**src/rtl/cmd_decoder.sv**
```systemverilog
// cmd_decoder: parses a UART byte stream into SYNC/ADDR/DATA/CSUM frames and
// turns each good frame into a one-cycle register-write strobe on the shared
// addr/data/en bus. A bad checksum, a rejected address or an inter-byte
// timeout gives a one-cycle frame_err pulse instead.
// Optional feature macro: CMD_DEC_ADDR_CHECK_EN (reject frames whose address
// exceeds ADDR_MAX). With the macro undefined, the address is truncated and
// written.
module cmd_decoder #(
    parameter int unsigned CLK_MHZ     = 100,
    parameter int unsigned TIMEOUT_US  = 1000,
    parameter int unsigned PAR_MAX_VAL = 255,
    parameter int unsigned ADDR_MAX    = 4,
    parameter logic [7:0]  SYNC_BYTE   = 8'hA5,
    parameter logic [7:0]  CSUM_KEY    = 8'h5A
) (
    input  logic                               clk,
    input  logic                               rst,
    input  logic [7:0]                         rx_data,
    input  logic                               rx_valid,
    output logic [$clog2(PAR_MAX_VAL+1)-1:0]   data,
    output logic [$clog2(ADDR_MAX+1)-1:0]      addr,
    output logic                               en,
    output logic                               frame_err
);

    localparam int unsigned DATA_W  = $clog2(PAR_MAX_VAL + 1);
    localparam int unsigned ADDR_W  = $clog2(ADDR_MAX + 1);
    localparam int unsigned TMO_CYC = CLK_MHZ * TIMEOUT_US;
    localparam int unsigned TMR_W   = $clog2(TMO_CYC);

    localparam logic [TMR_W-1:0] TMR_LAST = TMR_W'(TMO_CYC - 1);
    localparam logic [7:0]       DATA_MAX = 8'(PAR_MAX_VAL);

    typedef enum logic [1:0] {
        S_IDLE = 2'd0,
        S_ADDR = 2'd1,
        S_DATA = 2'd2,
        S_CSUM = 2'd3
    } state_e;

    state_e              state_q, state_d;
    logic [7:0]          a_buf_q, a_buf_d;
    logic [7:0]          d_buf_q, d_buf_d;
    logic [TMR_W-1:0]    timer_q, timer_d;
    logic [ADDR_W-1:0]   addr_q,  addr_d;
    logic [DATA_W-1:0]   data_q,  data_d;
    logic                en_q,    en_d;
    logic                ferr_q,  ferr_d;

    logic                csum_ok_c;
    logic                addr_ok_c;
    logic [DATA_W-1:0]   data_clamp_c;

    // Frame qualification: checksum, optional address range, saturating data clamp
    always_comb begin
        csum_ok_c    = (rx_data == (CSUM_KEY ^ a_buf_q ^ d_buf_q));
`ifdef CMD_DEC_ADDR_CHECK_EN
        addr_ok_c    = (a_buf_q <= 8'(ADDR_MAX));
`else
        addr_ok_c    = 1'b1;
`endif
        data_clamp_c = (d_buf_q > DATA_MAX) ? DATA_W'(DATA_MAX) : DATA_W'(d_buf_q);
    end

    // Next-state logic: byte handling takes priority over timeout expiry
    always_comb begin
        state_d = state_q;
        a_buf_d = a_buf_q;
        d_buf_d = d_buf_q;
        timer_d = timer_q;
        addr_d  = addr_q;
        data_d  = data_q;
        en_d    = 1'b0;
        ferr_d  = 1'b0;

        if (rx_valid) begin
            timer_d = '0;
            unique case (state_q)
                S_IDLE: begin
                    if (rx_data == SYNC_BYTE) begin
                        state_d = S_ADDR;
                    end
                end
                S_ADDR: begin
                    a_buf_d = rx_data;
                    state_d = S_DATA;
                end
                S_DATA: begin
                    d_buf_d = rx_data;
                    state_d = S_CSUM;
                end
                S_CSUM: begin
                    state_d = S_IDLE;
                    if (csum_ok_c && addr_ok_c) begin
                        en_d   = 1'b1;
                        addr_d = ADDR_W'(a_buf_q);
                        data_d = data_clamp_c;
                    end else begin
                        ferr_d = 1'b1;
                    end
                end
                default: state_d = S_IDLE;
            endcase
        end else if (state_q != S_IDLE) begin
            if (timer_q == TMR_LAST) begin
                state_d = S_IDLE;
                ferr_d  = 1'b1;
                timer_d = '0;
            end else begin
                timer_d = timer_q + TMR_W'(1);
            end
        end else begin
            timer_d = '0;
        end
    end

    // State and output registers, synchronous active-high reset
    always_ff @(posedge clk) begin
        if (rst) begin
            state_q <= S_IDLE;
            a_buf_q <= '0;
            d_buf_q <= '0;
            timer_q <= '0;
            addr_q  <= '0;
            data_q  <= '0;
            en_q    <= 1'b0;
            ferr_q  <= 1'b0;
        end else begin
            state_q <= state_d;
            a_buf_q <= a_buf_d;
            d_buf_q <= d_buf_d;
            timer_q <= timer_d;
            addr_q  <= addr_d;
            data_q  <= data_d;
            en_q    <= en_d;
            ferr_q  <= ferr_d;
        end
    end

    assign data      = data_q;
    assign addr      = addr_q;
    assign en        = en_q;
    assign frame_err = ferr_q;

endmodule

```
**config.mk**
```make
export PLATFORM = asap7
export DESIGN_NAME = cmd_decoder
export DESIGN_NICKNAME = d
export VERILOG_FILES = /design/src/rtl/cmd_decoder.sv
export SDC_FILE = /design/constraint.sdc
export NUM_CORES = 1
export LEC_CHECK = 0
export BUFFER_PORTS_ARGS = -buffer_cell BUFx2_ASAP7_75t_R
export CORE_ASPECT_RATIO = 0.8
export CORE_MARGIN = 1.5
export CORE_UTILIZATION = 40
export CORNER = BC
export DETAILED_ROUTE_END_ITERATION = 10
export PLACE_DENSITY = 0.58
export SYNTH_ARGS = -nofsm -noshare
export SYNTH_HDL_FRONTEND = slang
export SYNTH_SLANG_ARGS = --single-unit
```
**constraint.sdc**
```tcl
# times in ps, capacitances in fF
create_clock -name clk -period 375 [get_ports clk]
set_input_delay 112.5 -clock clk [delete_from_list [all_inputs] [get_ports clk]]
set_output_delay 112.5 -clock clk [all_outputs]
set_load 2 [all_outputs]
```
==> results of run 1 <==
==> final timing paths <==
| kind | from | endpoint | slack, ps | cells after the start |
|---|---|---|---|---|
| worst max-delay path | rx_data[7] | data[6] | 123 | 6 |
| worst min-delay path | addr[1] | addr[1] | 45 | 1 |
| worst min register to register | addr[1] | addr[1] | 45 | 1 |
| worst max register to register | timer_q[0] | timer_q[16] | 128 | 5 |
==> layout make-up <==
| cell class | count | area, um2 |
|---|---|---|
| multi-input combinational | 147 | 16.8 |
| fill | 436 | 43.0 |
| tap | 58 | 1.69 |
| sequential | 48 | 14.0 |
| clock inverter | 1 | 0.102 |
| inverter | 22 | 0.962 |
| timing repair buffer | 23 | 1.68 |
| clock buffer | 7 | 0.831 |
==> metrics by stage <==
step / power (mW) / instance area, um2 / hold slack [ps] / utilization / worst slack, ps
2_1_floorplan: 0.208 / 32.9 / 40.5 / - / 110
3_3_place_gp: 0.212 / 35.1 / 42.3 / 0.444 / 82.3
3_5_place_dp: 0.212 / 35.1 / 42.2 / 0.444 / 82.1
4_1_cts: 0.330 / 36.0 / 44.9 / 0.456 / 124
5_1_grt: 0.336 / 36.0 / 47.1 / 0.456 / 119
6_report: 0.328 / 36.0 / 44.6 / 0.456 / 123
==> kinds of logic (layout without fill, tap and decap cells) <==
group	after synthesis	in the layout	synth area share
AND/OR/NAND/NOR	94	94	0.269
XOR/XNOR	18	18	0.0878
AO/OA/AOI/OAI	35	35	0.153
buffers and inverters	37	53	0.0643
flip-flops	48	48	0.426
==> registers in the layout (all words and copies together) (netlist names) <==
name and cells:
timer_q 17, a_buf_q 8, d_buf_q 8, data 8, addr 3, state_q 2
en 1, frame_err 1
==> report_power, final <==
| part | leakage (nW) | switching, mW | internal [mW] |
|---|---|---|---|
| clock network | 0.756 | 0.0665 | 0.0572 |
| logic | 12.9 | 0.00668 | 0.00568 |
| registers | 7.92 | 0.000156 | 0.192 |
==> critical path: cells and delay by family <==
family,cells,cell delay [ps]
AND/OR/NAND/NOR,2,99
AO/OA/AOI/OAI,1,18
buffers and inverters,2,22
XOR/XNOR,1,25
==> placed cells by master (no fill, tap or decap), types with 2 or more instances in the layout <==
| cell | instances |
|---|---|
| OA211x2 | 19 |
| AO21x1 | 2 |
| DFFHQNx1 | 48 |
| OR3x4 | 2 |
| AND3x1 | 25 |
| AOI221x1 | 11 |
| NOR2x1 | 4 |
| OR3x1 | 5 |
| OR4x1 | 3 |
| XOR2x2 | 8 |
| AND2x2 | 3 |
| XNOR2x2 | 10 |
| BUFx12 | 2 |
| BUFx2 | 28 |
| OR2x2 | 5 |
| INVx1 | 22 |
| NAND2x1 | 32 |
| OR5x1 | 5 |
| OR2x4 | 5 |
==> layer usage <==
metal,wire (um),part of all wire
M2,290,0.55
M3,201,0.38
M4,25,0.047
M5,12,0.023
M6,0,0
M7,0,0
==> metrics.txt, run 1 <==
FF+latch count, synth 48; DR vias/cell 6.42; most common flop cell mapped by yosys DFFHQNx1; post-synthesis sequential area ratio 0.426; post-CTS sizing 0; Clock Sink Count 48; Pre-Repair DR Iteration Count 2; Top Usage Layer GRT M2; yosys warns 1; critical path, cell by cell BUFx2, INVx1, XNOR2x2, OR4x1, OR5x1, AOI221x1; area leader, netlist DFFHQNx1; pwr/cell area 9110 nW/um2; # diodes 0; # Max-Cap Violations 0; CTS tree built; detailed-route DRC error count 0; cts-stage hold buffer count 0; WL/cell 1.73 um; Avg Cell Area, Syn 0.142 um2; first-pass GRT wire length 861 um; max frequency 3960 MHz; Synth cell types 27; clock slew at reported path FFs 35 ps; Leakage 21.6 nW; GRT Total Usage 0.0446; GP Congestion 0.523; RSZ-0062 raised after global routing no; Worst-Margin Slew 140 ps; standard-cell row count 29; fin. max-slew vios 0; final wirelength 530 um; Commonest cells post-synth 48 x DFFHQNx1, 32 x NAND2x1, 25 x AND3x1; Cells after Synth 232; Layout Nets 258; gr ovfl total 0; Crit Path Category input port to flip-flop; die width 13.1 um; via count 1964; DRT iter0 DRCs 53; I/O Buffers 23; Max Clock Skew 4.86 ps; initial core utilization 0.416; layout cell share with drive strength beyond 1 0.343; M3 GRT Util 0.0646; Finished Layout Cells 306; placed cells 298; Max-slew headroom 0.562; Area contributors post-synth DFFHQNx1 43%, NAND2x1 8.5%, AOI221x1 6.8%; min cycle time layout 252 ps; final setup TNS 0 ps; synth-to-layout area growth 9.58%; Fin. Hold Viols 0; top cell type's share of synthesized area 0.426; I/O Pins 24; outcome finished, final reports clean; Clk Latency, worst-skew pair 43 ps; Root Buffer BUFx2; Max VDD drop 2.94 mV; CP max stage cell OR5x1; startpoint types input port; Max Buffers Root-to-Sink 2; Syn Nets 243; slowest stage delay, CP 68 ps; Post-Syn Area 32.9 um2; Post-CTS Setup Bufs 0; Crit Path Max Fanout 12; core area 79.1 um2; Setup crit end kind flip-flop; top-count cell post-synth DFFHQNx1; ys async rst share 0; largest net degree at the start of global routing 18; Hold WC Path Type flip-flop to flip-flop; H-tree lvl count 2; Final HPWL DP 379 um; grt M4 use 0.0171; final setup violation count 0; antenna-violating nets left 0; Die Y 11.1 um; vias in the first global route 1797; crit path DAT 282 ps; critical path required time 405 ps; Die Area 146 um2; CTS Buf Count 5; GR Util M2 0.126; final cycle utilization of the critical path 0.673
Power figures use the tool's default switching activity.
==> run 2, diff against run 1 <==
--- a/config.mk
+++ b/config.mk
@@ -11,7 +11,7 @@
 export CORE_UTILIZATION = 40
 export CORNER = BC
 export DETAILED_ROUTE_END_ITERATION = 10
-export PLACE_DENSITY = 0.58
+export PLACE_DENSITY = 0.61
 export SYNTH_ARGS = -nofsm -noshare
 export SYNTH_HDL_FRONTEND = slang
 export SYNTH_SLANG_ARGS = --single-unit
==> constraint.sdc (replaced) <==
# times in ps, capacitances in fF
create_clock -name clk -period 230 [get_ports clk]
set_input_delay 69 -clock clk [delete_from_list [all_inputs] [get_ports clk]]
set_output_delay 69 -clock clk [all_outputs]
set_load 2 [all_outputs]
==> metrics.txt, run 2 (synthesized netlist as in run 1, its figures left out) <==
vias in the first global route 1832 (+1.9%); Root Buffer BUFx2; synth-to-layout area growth 12.8%; Die Area 146 um2 (unchanged); wire length on M4 30 um (+20%); CP most frequent cell OR5x1; total power 0.488 mW (+49%); WHS Endpoint state_q[0]; # Max-Cap Violations 0 (unchanged); commonest non-fill, non-tap cells in the layout 48 x DFFHQNx1, 32 x NAND2x1, 28 x BUFx2; largest net degree at the start of global routing 18 (unchanged); Most flops, register timer_q; most common cell after layout, fill and taps aside DFFHQNx1; R2R Path Start timer_q[3]; initial core utilization 0.416 (unchanged); Reg2Reg Depth 5 (unchanged); RSZ-0062 raised after global routing no; placed cells 310 (+4.0%); Worst-Margin Slew 67.4 ps (-72.7 ps); startpoint types flip-flop; Clock Sink Count 48 (unchanged); Fin. Hold Viols 0 (unchanged); Max-slew headroom 0.789 (+0.227); Worst Path Buf+Inv 0 (-2); layout cell share with drive strength beyond 1 0.373 (+0.0303); Finished Layout Cells 318 (+3.9%); CTS Buf Count 5 (unchanged); Place WS 2.13 ps (-80.0 ps); CP max stage cell DFFHQNx1; I/O Pins 24 (unchanged); H-tree lvl count 2 (unchanged); Max Clock Skew 4.65 ps (-0.204 ps); Clk Latency, worst-skew pair 42 ps (about the same); # diodes 0 (unchanged); slowest stage delay, CP 47 ps (-21 ps); Crit Path Max Fanout 9 (-3); Setup crit end kind flip-flop; CP delay by family, top simple AND/OR/NAND/NOR gates; Layout Nets 270 (+4.7%); Leakage 23.1 nW (+6.6%); final setup TNS 0 ps (unchanged); max frequency 4520 MHz; Reg2Reg Capture Point timer_q[16]; Hold Path Origin rst; Die Y 11.1 um (unchanged); standard-cell row count 29 (unchanged); detailed-route DRC error count 0 (unchanged); Max VDD drop 3.78 mV (+29%); M2 WL 274 um (-5.5%); Hold WC Path Type input port to flip-flop; GRT Total Usage 0.0454 (+0.000804); Max Buffers Root-to-Sink 2 (unchanged); I/O Buffers 23 (unchanged); fin. max-slew vios 0 (unchanged); pwr/cell area 13100 nW/um2 (+44%); cts-stage hold buffer count 0 (unchanged); DR vias/cell 6.37 (-0.69%); filler instances 399 (-8.5%); gr ovfl total 0 (unchanged); via count 2027 (+3.2%); Final Worst Setup Slack 8.75 ps (-114 ps); clock slew at reported path FFs 34 ps (about the same); final wirelength 523 um (-1.3%); reg-to-reg setup timing slack 9 ps (-119 ps); hold path depth 2 (+1); final cycle utilization of the critical path 0.962; Crit Path Category flip-flop to flip-flop; die width 13.1 um (unchanged); outcome finished, final reports clean; GP Congestion 0.509 (-2.6%); DRT iter0 DRCs 53 (unchanged); Post-CTS Setup Bufs 0 (unchanged); first-pass GRT wire length 884 um (+2.7%); WL M3 203 um (+1.0%); Pre-Repair DR Iteration Count 2 (unchanged); critical path, cell by cell OR5x1, OR5x1, OR5x1, XOR2x2, AND2x4; min cycle time layout 221 ps; max FFs per register 17 (unchanged); critical path required time 264 ps (-141 ps); CTS tree built; crit path DAT 255 ps (-27 ps); core area 79.1 um2 (unchanged); final setup violation count 0 (unchanged); Layout Utilization 0.469 (+0.0135); Final HPWL DP 387 um (+2.1%); WL/cell 1.64 um (-5.0%); antenna-violating nets left 0 (unchanged); post-CTS sizing 0 (unchanged)
run 2: changes by cell type in the layout (fill, tap and decap cells not counted), sizes merged:
cell,previous run,this run
CKINVDC,0,1
INV,23,24
BUF,30,40
run 2: worst max-delay path by stage:
stage | start | to | slack, ps | cells past startpoint
final | timer_q[3] | timer_q[16] | 9 | 5
after global routing | timer_q[3] | timer_q[16] | 2 | 5
after CTS | timer_q[3] | timer_q[16] | 10 | 5
after detailed placement | rx_data[0] | addr[1] | 2 | 7
after global placement | rx_data[7] | data[2] | 2 | 7
after floorplan | timer_q[0] | timer_q[16] | 5 | 7
run 2: cell type report:
class	instances	area, um2	share of cell area
flip-flops and latches	48	14.0	0.377
clock buffers	5	0.365	0.00982
well taps	58	1.69	0.0456
clock inverters	3	0.467	0.0126
repair buffers	35	2.84	0.0766
inverters	22	0.962	0.0259
multi-input cells	147	16.8	0.452
run 2: where the power goes:
group,internal (mW),switching (mW)
clock network,0.0399,0.113
logic,0.0104,0.0111
registers,0.313,0.000245
total,0.363,0.124
run 2: per-layer routing:
layer,GRT usage,part of all wire
M3,0.0648,0.39
M5,0.0136,0.029
M2,0.126,0.52
M7,0,0
M4,0.0192,0.057
M6,0,0
run 2: per-stage QoR:
stage / hold WS, ps / instance area, um2
after floorplan: 40.5 / 32.9
after global placement: 42.3 / 36.3
after detailed placement: 42.3 / 36.3
after CTS: 33.6 / 37.1
after global routing: 32.6 / 37.1
final: 34.5 / 37.1
